`src/rtl/uart_rx_os16.sv`:
```
// 8N1 UART receiver with 16x oversampling, start-bit validation and stop-bit framing checks.
// Received bytes are offered on a valid/ready output; frame_err and overrun are one-clock pulses.
module uart_rx_os16 #(
  parameter int CLK_HZ     = 100_000_000,
  parameter int BAUD       = 9600,
  parameter int OVERSAMPLE = 16
) (
  input  logic       clk,
  input  logic       rst_n,
  input  logic       data_r,
  output logic [7:0] rx_data,
  output logic       rx_valid,
  input  logic       rx_ready,
  output logic       frame_err,
  output logic       overrun,
  output logic       busy,
  output logic [2:0] dbg_state
);

  localparam int DIV = CLK_HZ / (BAUD * OVERSAMPLE);
  localparam int CW  = (DIV > 1) ? $clog2(DIV) : 1;
  localparam logic [CW-1:0] DIV_LAST = CW'(DIV - 1);

  typedef enum logic [2:0] {
    S_IDLE  = 3'd0,
    S_START = 3'd1,
    S_DATA  = 3'd2,
    S_STOP  = 3'd3,
    S_BREAK = 3'd4
  } state_t;

  logic          r_sync1;
  logic          r_sync2;
  logic [CW-1:0] r_div_cnt;
  state_t        r_state;
  logic [3:0]    r_sc;
  logic [2:0]    r_bi;
  logic [7:0]    r_shreg;
  logic [7:0]    r_rx_data;
  logic          r_rx_valid;
  logic          r_frame_err;
  logic          r_overrun;
  logic          r_busy;

  logic w_rx_s;
  logic w_tick;
  logic w_stop_sample;
  logic w_deliver;
  logic w_accept;

  always_ff @(posedge clk or negedge rst_n) begin
    if (!rst_n) begin
      r_sync1 <= 1'b1;
      r_sync2 <= 1'b1;
    end else begin
      r_sync1 <= data_r;
      r_sync2 <= r_sync1;
    end
  end

  assign w_rx_s = r_sync2;

  always_ff @(posedge clk or negedge rst_n) begin
    if (!rst_n) begin
      r_div_cnt <= '0;
    end else if (r_div_cnt == DIV_LAST) begin
      r_div_cnt <= '0;
    end else begin
      r_div_cnt <= r_div_cnt + CW'(1);
    end
  end

  assign w_tick = (r_div_cnt == DIV_LAST);

  // START checks the line 8 ticks in (about mid start bit); DATA/STOP then sample every 16th tick.
  always_ff @(posedge clk or negedge rst_n) begin
    if (!rst_n) begin
      r_state <= S_IDLE;
      r_sc    <= 4'd0;
      r_bi    <= 3'd0;
      r_shreg <= 8'h00;
      r_busy  <= 1'b0;
    end else if (w_tick) begin
      case (r_state)
        S_IDLE: begin
          if (!w_rx_s) begin
            r_state <= S_START;
            r_sc    <= 4'd0;
            r_busy  <= 1'b1;
          end
        end
        S_START: begin
          if (r_sc == 4'd7) begin
            r_sc <= 4'd0;
            if (!w_rx_s) begin
              r_state <= S_DATA;
              r_bi    <= 3'd0;
            end else begin
              r_state <= S_IDLE;
              r_busy  <= 1'b0;
            end
          end else begin
            r_sc <= r_sc + 4'd1;
          end
        end
        S_DATA: begin
          if (r_sc == 4'd15) begin
            r_sc          <= 4'd0;
            r_shreg[r_bi] <= w_rx_s;
            if (r_bi == 3'd7) begin
              r_state <= S_STOP;
            end else begin
              r_bi <= r_bi + 3'd1;
            end
          end else begin
            r_sc <= r_sc + 4'd1;
          end
        end
        S_STOP: begin
          if (r_sc == 4'd15) begin
            r_sc <= 4'd0;
            if (w_rx_s) begin
              r_state <= S_IDLE;
              r_busy  <= 1'b0;
            end else begin
              r_state <= S_BREAK;
            end
          end else begin
            r_sc <= r_sc + 4'd1;
          end
        end
        S_BREAK: begin
          if (w_rx_s) begin
            r_state <= S_IDLE;
            r_busy  <= 1'b0;
          end
        end
        default: begin
          r_state <= S_IDLE;
          r_busy  <= 1'b0;
        end
      endcase
    end
  end

  assign w_stop_sample = w_tick && (r_state == S_STOP) && (r_sc == 4'd15);
  assign w_deliver     = w_stop_sample && w_rx_s;
  assign w_accept      = r_rx_valid && rx_ready;

  // Handshake: rx_data is held stable while rx_valid=1; a transfer happens on any clk edge
  // with rx_valid&rx_ready. A byte arriving while the slot is full and not accepted is dropped.
  always_ff @(posedge clk or negedge rst_n) begin
    if (!rst_n) begin
      r_rx_data   <= 8'h00;
      r_rx_valid  <= 1'b0;
      r_frame_err <= 1'b0;
      r_overrun   <= 1'b0;
    end else begin
      r_frame_err <= w_stop_sample && !w_rx_s;
      r_overrun   <= 1'b0;
      if (w_deliver) begin
        if (!r_rx_valid || w_accept) begin
          r_rx_data  <= r_shreg;
          r_rx_valid <= 1'b1;
        end else begin
          r_overrun <= 1'b1;
        end
      end else if (w_accept) begin
        r_rx_valid <= 1'b0;
      end
    end
  end

  assign rx_data   = r_rx_data;
  assign rx_valid  = r_rx_valid;
  assign frame_err = r_frame_err;
  assign overrun   = r_overrun;
  assign busy      = r_busy;
  assign dbg_state = r_state;

endmodule

```
`config.mk`:
```
export PLATFORM = asap7
export DESIGN_NAME = uart_rx_os16
export DESIGN_NICKNAME = d
export VERILOG_FILES = /design/src/rtl/uart_rx_os16.sv
export SDC_FILE = /design/constraint.sdc
export NUM_CORES = 1
export LEC_CHECK = 0
export ABC_AREA = 0
export BUFFER_PORTS_ARGS = -buffer_cell BUFx3_ASAP7_75t_R
export CORE_ASPECT_RATIO = 0.75
export CORE_MARGIN = 1.5
export CORE_UTILIZATION = 35
export CORNER = BC
export DETAILED_ROUTE_END_ITERATION = 16
export SLEW_MARGIN = 20
export SYNTH_ARGS = -nofsm -noshare
export SYNTH_HDL_FRONTEND = slang
export SYNTH_SLANG_ARGS = --single-unit
```
`constraint.sdc`:
```
# times in ps, capacitances in fF
create_clock -name clk -period 200 [get_ports clk]
set_clock_uncertainty 5 [all_clocks]
set_input_delay 30 -clock clk [delete_from_list [all_inputs] [get_ports clk]]
set_output_delay 30 -clock clk [all_outputs]
set_load 5 [all_outputs]
```
==> out/summary.txt, run 1 <==
Worst EP required: 225 ps
share of cells above drive strength 1: 34.3%
vias per inst: 6.25
relative slew slack: 65.6%
Distinct cells, synth: 31
RSZ-0062 raised after global routing: true
Layout area overhead: 30.0%
YS warnings: 1
Synth top area share: 48.2%
main combinational cell family by area after synthesis: simple AND/OR/NAND/NOR gates
Area contributors post-synth: DFFASRHQNx1 (48%), NAND2x1 (4.5%), OR4x1 (4.3%)
mean post-synth cell area: 0.148 sq um
vias in the first global route: 2087
Crit path max-delay family: simple AND/OR/NAND/NOR gates
root buffer cell: BUFx4
Cells after Synth: 223
top cell type by total area after synthesis: DFFASRHQNx1
Hold Crit Class: in -> reg
WP data arrival: 223 ps
I/O Buffers: 18
largest net degree at the start of global routing: 43
crit start category: flip-flop
crit path kind: reg -> reg
FFs w/ async S/R, synth: 100%
Pleak: 0.0261 uW
GP Congestion: 0.499
remaining antenna violation count: 0
compound-cell area share of the yosys netlist: 13.7%
Post-synth top flop: DFFASRHQNx1
Cell Area, Synth: 33.1 sq um
Area after DPL: 40.5 sq um
nets: 332
hpwl dp: 445 microns
maximum vdd drop: 5.16 mV
overall power: 417 uW
Setup Viol. Count Final: 0
Power Density: 9710 mW/mm^2
Die H: 11.4 microns
Vias: 2433
starting DRC count in detailed routing: 38
Seq cells post-synth: 42
utilization after layout: 47.4%
Routed WL: 614 microns
CP peak stage delay: 45 ps
Core Box Area: 90.5 sq um
Ports: 19
clk buf depth: 2
Simple-Gate Fraction of Synth Area: 28.2%
post-synthesis sequential area ratio: 48.2%
clk slew on worst S/H paths: 19 ps
outcome: complete, no violations
cells along the critical path: OR4x1 -> OR3x1 -> OR3x1 -> BUFx6f -> OR4x1 -> AOI21x1
clk sinks: 42
CTS tree: built
clock latency on the worst-skew pair: 43 ps
Chip Width: 14.2 microns
Adder-Cell Fraction of Synth Area: 0%
CP Max Fanout: 8
worst-margin pin slew: 110 ps
CP bufs+invs: 1
top cells by count, synth: DFFASRHQNx1 (42), INVx1 (28), NAND2x1 (17)
fin crit period: 198 ps
max_cap viols: 0
initial core utilization: 36.5%
gr usage total: 4.65%
Fillers: 476
first-pass GRT wire length: 994 microns
# DRC: 0
final instance area: 43.0 sq um
routed len/inst: 1.58 microns
XOR/XNOR Fraction of Synth Area: 3.40%
WHS Path Cells: 3
DRT Pass-1 Iters: 3
critical path capture point type: flip-flop
TritonCTS buffer count: 5
number of cells on the worst reg-to-reg path: 6
Die ar.: 162 sq um
Diodes inserted: 0
Rows: 30
Max Clk Rate: 5040 MHz
crit share post-route: 99.2%
Worst path slowest cell: DFFASRHQNx1
H-tree depth: 2
grt ovf: 0
max-slew violation count: 0
WP depth: 6
Final Hold Viols: 0
most common cell in the netlist: DFFASRHQNx1
[kinds of logic (layout without fill, tap and decap cells)]
| group | Yosys count | count (layout) |
|---|---|---|
| AND/OR/NAND/NOR | 93 | 93 |
| flip-flops | 42 | 42 |
| AO/OA/AOI/OAI | 41 | 41 |
| buffers and inverters | 39 | 104 |
| XOR/XNOR | 7 | 7 |
| other | 1 | 42 |
[area by class of cell]
class | instances | area, sq um | area share, %
Clock buffer | 6 | 0.744 | 1.73
Timing Repair Buffer | 66 | 6.11 | 14.2
Sequential cell | 42 | 15.9 | 37.1
Tie cell | 42 | 1.84 | 4.28
Tap cell | 60 | 1.75 | 4.07
Clock inverter | 2 | 0.175 | 0.407
Multi-Input combinational cell | 141 | 15.0 | 35.0
Inverter | 30 | 1.39 | 3.22
[layer usage]
layer | wire length [microns] | vias up | GRT usage (%) | part of all wire (%)
M7 | 0 | - | 0 | 0
M6 | 0 | 0 | 0 | 0
M5 | 8 | 0 | 0.897 | 1.3
M4 | 50 | 13 | 1.63 | 8.1
M3 | 268 | 108 | 7.89 | 44
M2 | 285 | 1370 | 12.5 | 46
M1 | - | 942 | - | -
[sequential cells by signal, summed over array words and instances (netlist names)]
name and flops:
busy 1, dbg_state 3, frame_err 1, overrun 1
r_bi 3, r_div_cnt 10, r_sc 4, r_shreg 8
r_sync1 1, r_sync2 1, rx_data 8, rx_valid 1
[path summary, 6_finish.rpt]
kind	from	to	slack, ps
worst max-delay path	r_sc[3]	r_shreg[1]	2
worst min-delay path	rx_ready	rx_valid	2
worst max register to register	r_sc[3]	r_shreg[1]	2
worst min register to register	r_sync1	r_sync2	26
max in group asynchronous	rst_n	r_sync2	145
min in group asynchronous	rst_n	dbg_state[2]	3
[metrics by stage]
step	setup slack (ps)	instances	TNS, ps	hold WS (ps)
final	1.52	389	0	1.64
after global routing	-2.74	389	-8.69	0.284
after CTS	0.0274	379	0	0.804
after detailed placement	0.975	365	0	25.2
after global placement	0.475	365	0	25.3
after floorplan	-17.0	264	-130	-0.792
[layout by cell type, fill, tap and decap left out, types with 10 or more instances in the layout]
cell / n
BUFx3: 56
DFFASRHQNx1: 42
TIEHIx1: 42
INVx1: 27
NAND2x1: 17
OR4x1: 14
OR3x1: 12
OA21x2: 12
AND2x2: 11
AOI21x1: 11
AND4x1: 10
[report_power, final]
group / internal (uW) / leakage, uW / switching, uW
Combinational: 4.57 / 0.0210 / 16.8
Clock: 101 / 0.000739 / 113
Sequential: 181 / 0.00432 / 0.597
[worst reg2reg max path, stage delays in order (launching register included)]
cell and delay [ps]:
DFFASRHQNx1 45, OR4x1 31, OR3x1 24, OR3x1 25, BUFx6f 17, OR4x1 28
AOI21x1 10
[what timing repair did]
action | CTS | global route
hold buffers | 3 | 0
endpoints found under the setup margin | 7 | 16
resized for setup | 0 | 3
cloned | 0 | 1
hold endpoints to repair | 38 | 0
pin swaps | 5 | 17
setup buffers | 3 | 9
No activity file was read; power rests on OpenSTA's default activity.
==> run 2: changes to the inputs <==
- CAP_MARGIN: default -> 5
- CORE_ASPECT_RATIO: 0.75 -> default
==> run 2 against run 1 <==
- the run now ends with setup timing unresolved
- non-clock buffer count grew 1
- first-iteration DRC count grew 79%
- register-to-register slack lost 2 ps
- critical endpoint is now dbg_state[2]
- largest power group unchanged
==> out/summary.txt, run 2 (synthesized netlist as in run 1, its figures left out) <==
initial core utilization: 36.2%
Max Clk Rate: 5000 MHz
Final Hold Viols: 0
TritonCTS buffer count: 5
Worst EP required: 224 ps
Ports: 19
max reg flops: 10
largest net degree at the start of global routing: 32
crit path kind: reg -> reg
Layout area overhead: 30.4%
Rows: 35
Core Box Area: 91.3 sq um
cells along the critical path: AND2x2 -> OA211x2 -> OR3x1 -> AOI211x1 -> OA21x2
clock latency on the worst-skew pair: 40 ps
CP peak stage delay: 63 ps
# DRC: 0
Worst path slowest cell: DFFASRHQNx1
H-tree depth: 2
number of cells on the worst reg-to-reg path: 5
WP data arrival: 224 ps
max_cap viols: 0
CP bufs+invs: 0
Worst Setup SP: dbg_state[0]
first-pass GRT wire length: 1.03 mm
crit share post-route: 100%
Chip Width: 12.7 microns
maximum vdd drop: 4.43 mV
Pleak: 0.0250 uW
GP Congestion: 0.529
Routed WL: 624 microns
RSZ-0062 raised after global routing: true
grt ovf: 0
WP depth: 5
starting DRC count in detailed routing: 68
max-slew violation count: 0
CTS tree: built
Vias: 2457
Power Density: 9340 mW/mm^2
Die H: 12.7 microns
setup TNS: -0.0932 ps
nets: 333
most common cell after layout, fill and taps aside: BUFx3
hpwl dp: 481 microns
relative slew slack: 76.1%
vias per inst: 6.14
critical path capture point type: flip-flop
remaining antenna violation count: 0
dpl ws: -2.74 ps
commonest non-fill, non-tap cells in the layout: BUFx3 (60), DFFASRHQNx1 (42), TIEHIx1 (42)
worst-margin pin slew: 76.5 ps
Crit Reg-Reg Endpoint: dbg_state[2]
root buffer cell: BUFx2
Diodes inserted: 0
fin crit period: 200 ps
Largest Register: r_div_cnt
fin worst setup slack: -0.0932 ps
R2R Path Start: dbg_state[0]
CP Max Fanout: 6
Setup Viol. Count Final: 1
Hold Crit Class: in -> reg
vias in the first global route: 2190
outcome: finished, violations left
DRT Pass-1 Iters: 2
crit start category: flip-flop
clk sinks: 42
gr usage total: 4.74%
Crit path max-delay family: compound AO/OA/AOI/OAI gates
routed len/inst: 1.56 microns
reg-to-reg slack, setup: -0.09 ps
Die ar.: 162 sq um
failing checks: setup timing
Worst Setup EP: dbg_state[2]
clk slew on worst S/H paths: 26 ps
share of cells above drive strength 1: 35.5%
I/O Buffers: 18
clk buf depth: 2
utilization after layout: 47.2%
==> run 2: changes by cell type in the layout (fill, tap and decap cells not counted), moves of 4 or more <==
cell,previous run,this run
BUFx2,3,11
BUFx3,56,60
BUFx4,5,0
BUFx6f,6,2
==> run 2: tightest hold or removal path: stages <==
cell,delay [ps]
BUFx2,10
BUFx3,11
BUFx2,12
==> run 2: worst min path at each step <==
stage	from	endpoint	slack, ps	cells after the start
floorplan	rst_n	r_sync1	-0.8	0
global placement	data_r	r_sync1	25	1
CTS	rst_n	r_bi[0]	1	2
global route	data_r	r_sync1	3	3
finish	data_r	r_sync1	4	3
detailed placement	data_r	r_sync1	25	1
==> run 2: final cells by class <==
type,instances,area (sq um)
clock buffers,8,0.846
fillers,467,48.2
inverters,30,1.39
multi-input cells,141,15.2
flip-flops and latches,42,15.9
well taps,70,2.04
tie cells,42,1.84
repair buffers,67,5.90
==> run 2: repair_timing <==
action / 4_1_cts / 5_1_grt
setup buffers: 1 / 9
endpoints found under the setup margin: 10 / 21
pin swaps: 1 / 5
hold buffers: 3 / 2
resized for setup: 1 / 2
hold endpoints to repair: 29 / 5
==> run 2: where the power goes <==
group          switching, uW  internal (uW)
Sequential             0.710            181
Combinational           17.0           5.75
Clock                    102           96.5
==> run 2: metal layers <==
metal | vias up | part of all wire, % | wire, microns | global-route usage [%]
M1 | 944 | - | - | -
M2 | 1398 | 41 | 256 | 10.8
M3 | 100 | 51 | 316 | 9.69
M4 | 15 | 6.3 | 39 | 1.51
M5 | 0 | 1.9 | 12 | 1.05
M6 | 0 | 0 | 0 | 0
M7 | - | 0 | 0 | 0
==> run 2: per-stage QoR <==
| stage | std cells | hold slack [ps] | area, sq um | power [uW] |
|---|---|---|---|---|
| after floorplan | 264 | -0.792 | 34.9 | 199 |
| after CTS | 389 | 1.27 | 41.9 | 403 |
| final | 400 | 4.45 | 43.1 | 403 |
| after detailed placement | 377 | 25.2 | 40.8 | 208 |
| after global routing | 400 | 2.64 | 43.1 | 417 |
| after global placement | 377 | 25.2 | 40.8 | 208 |
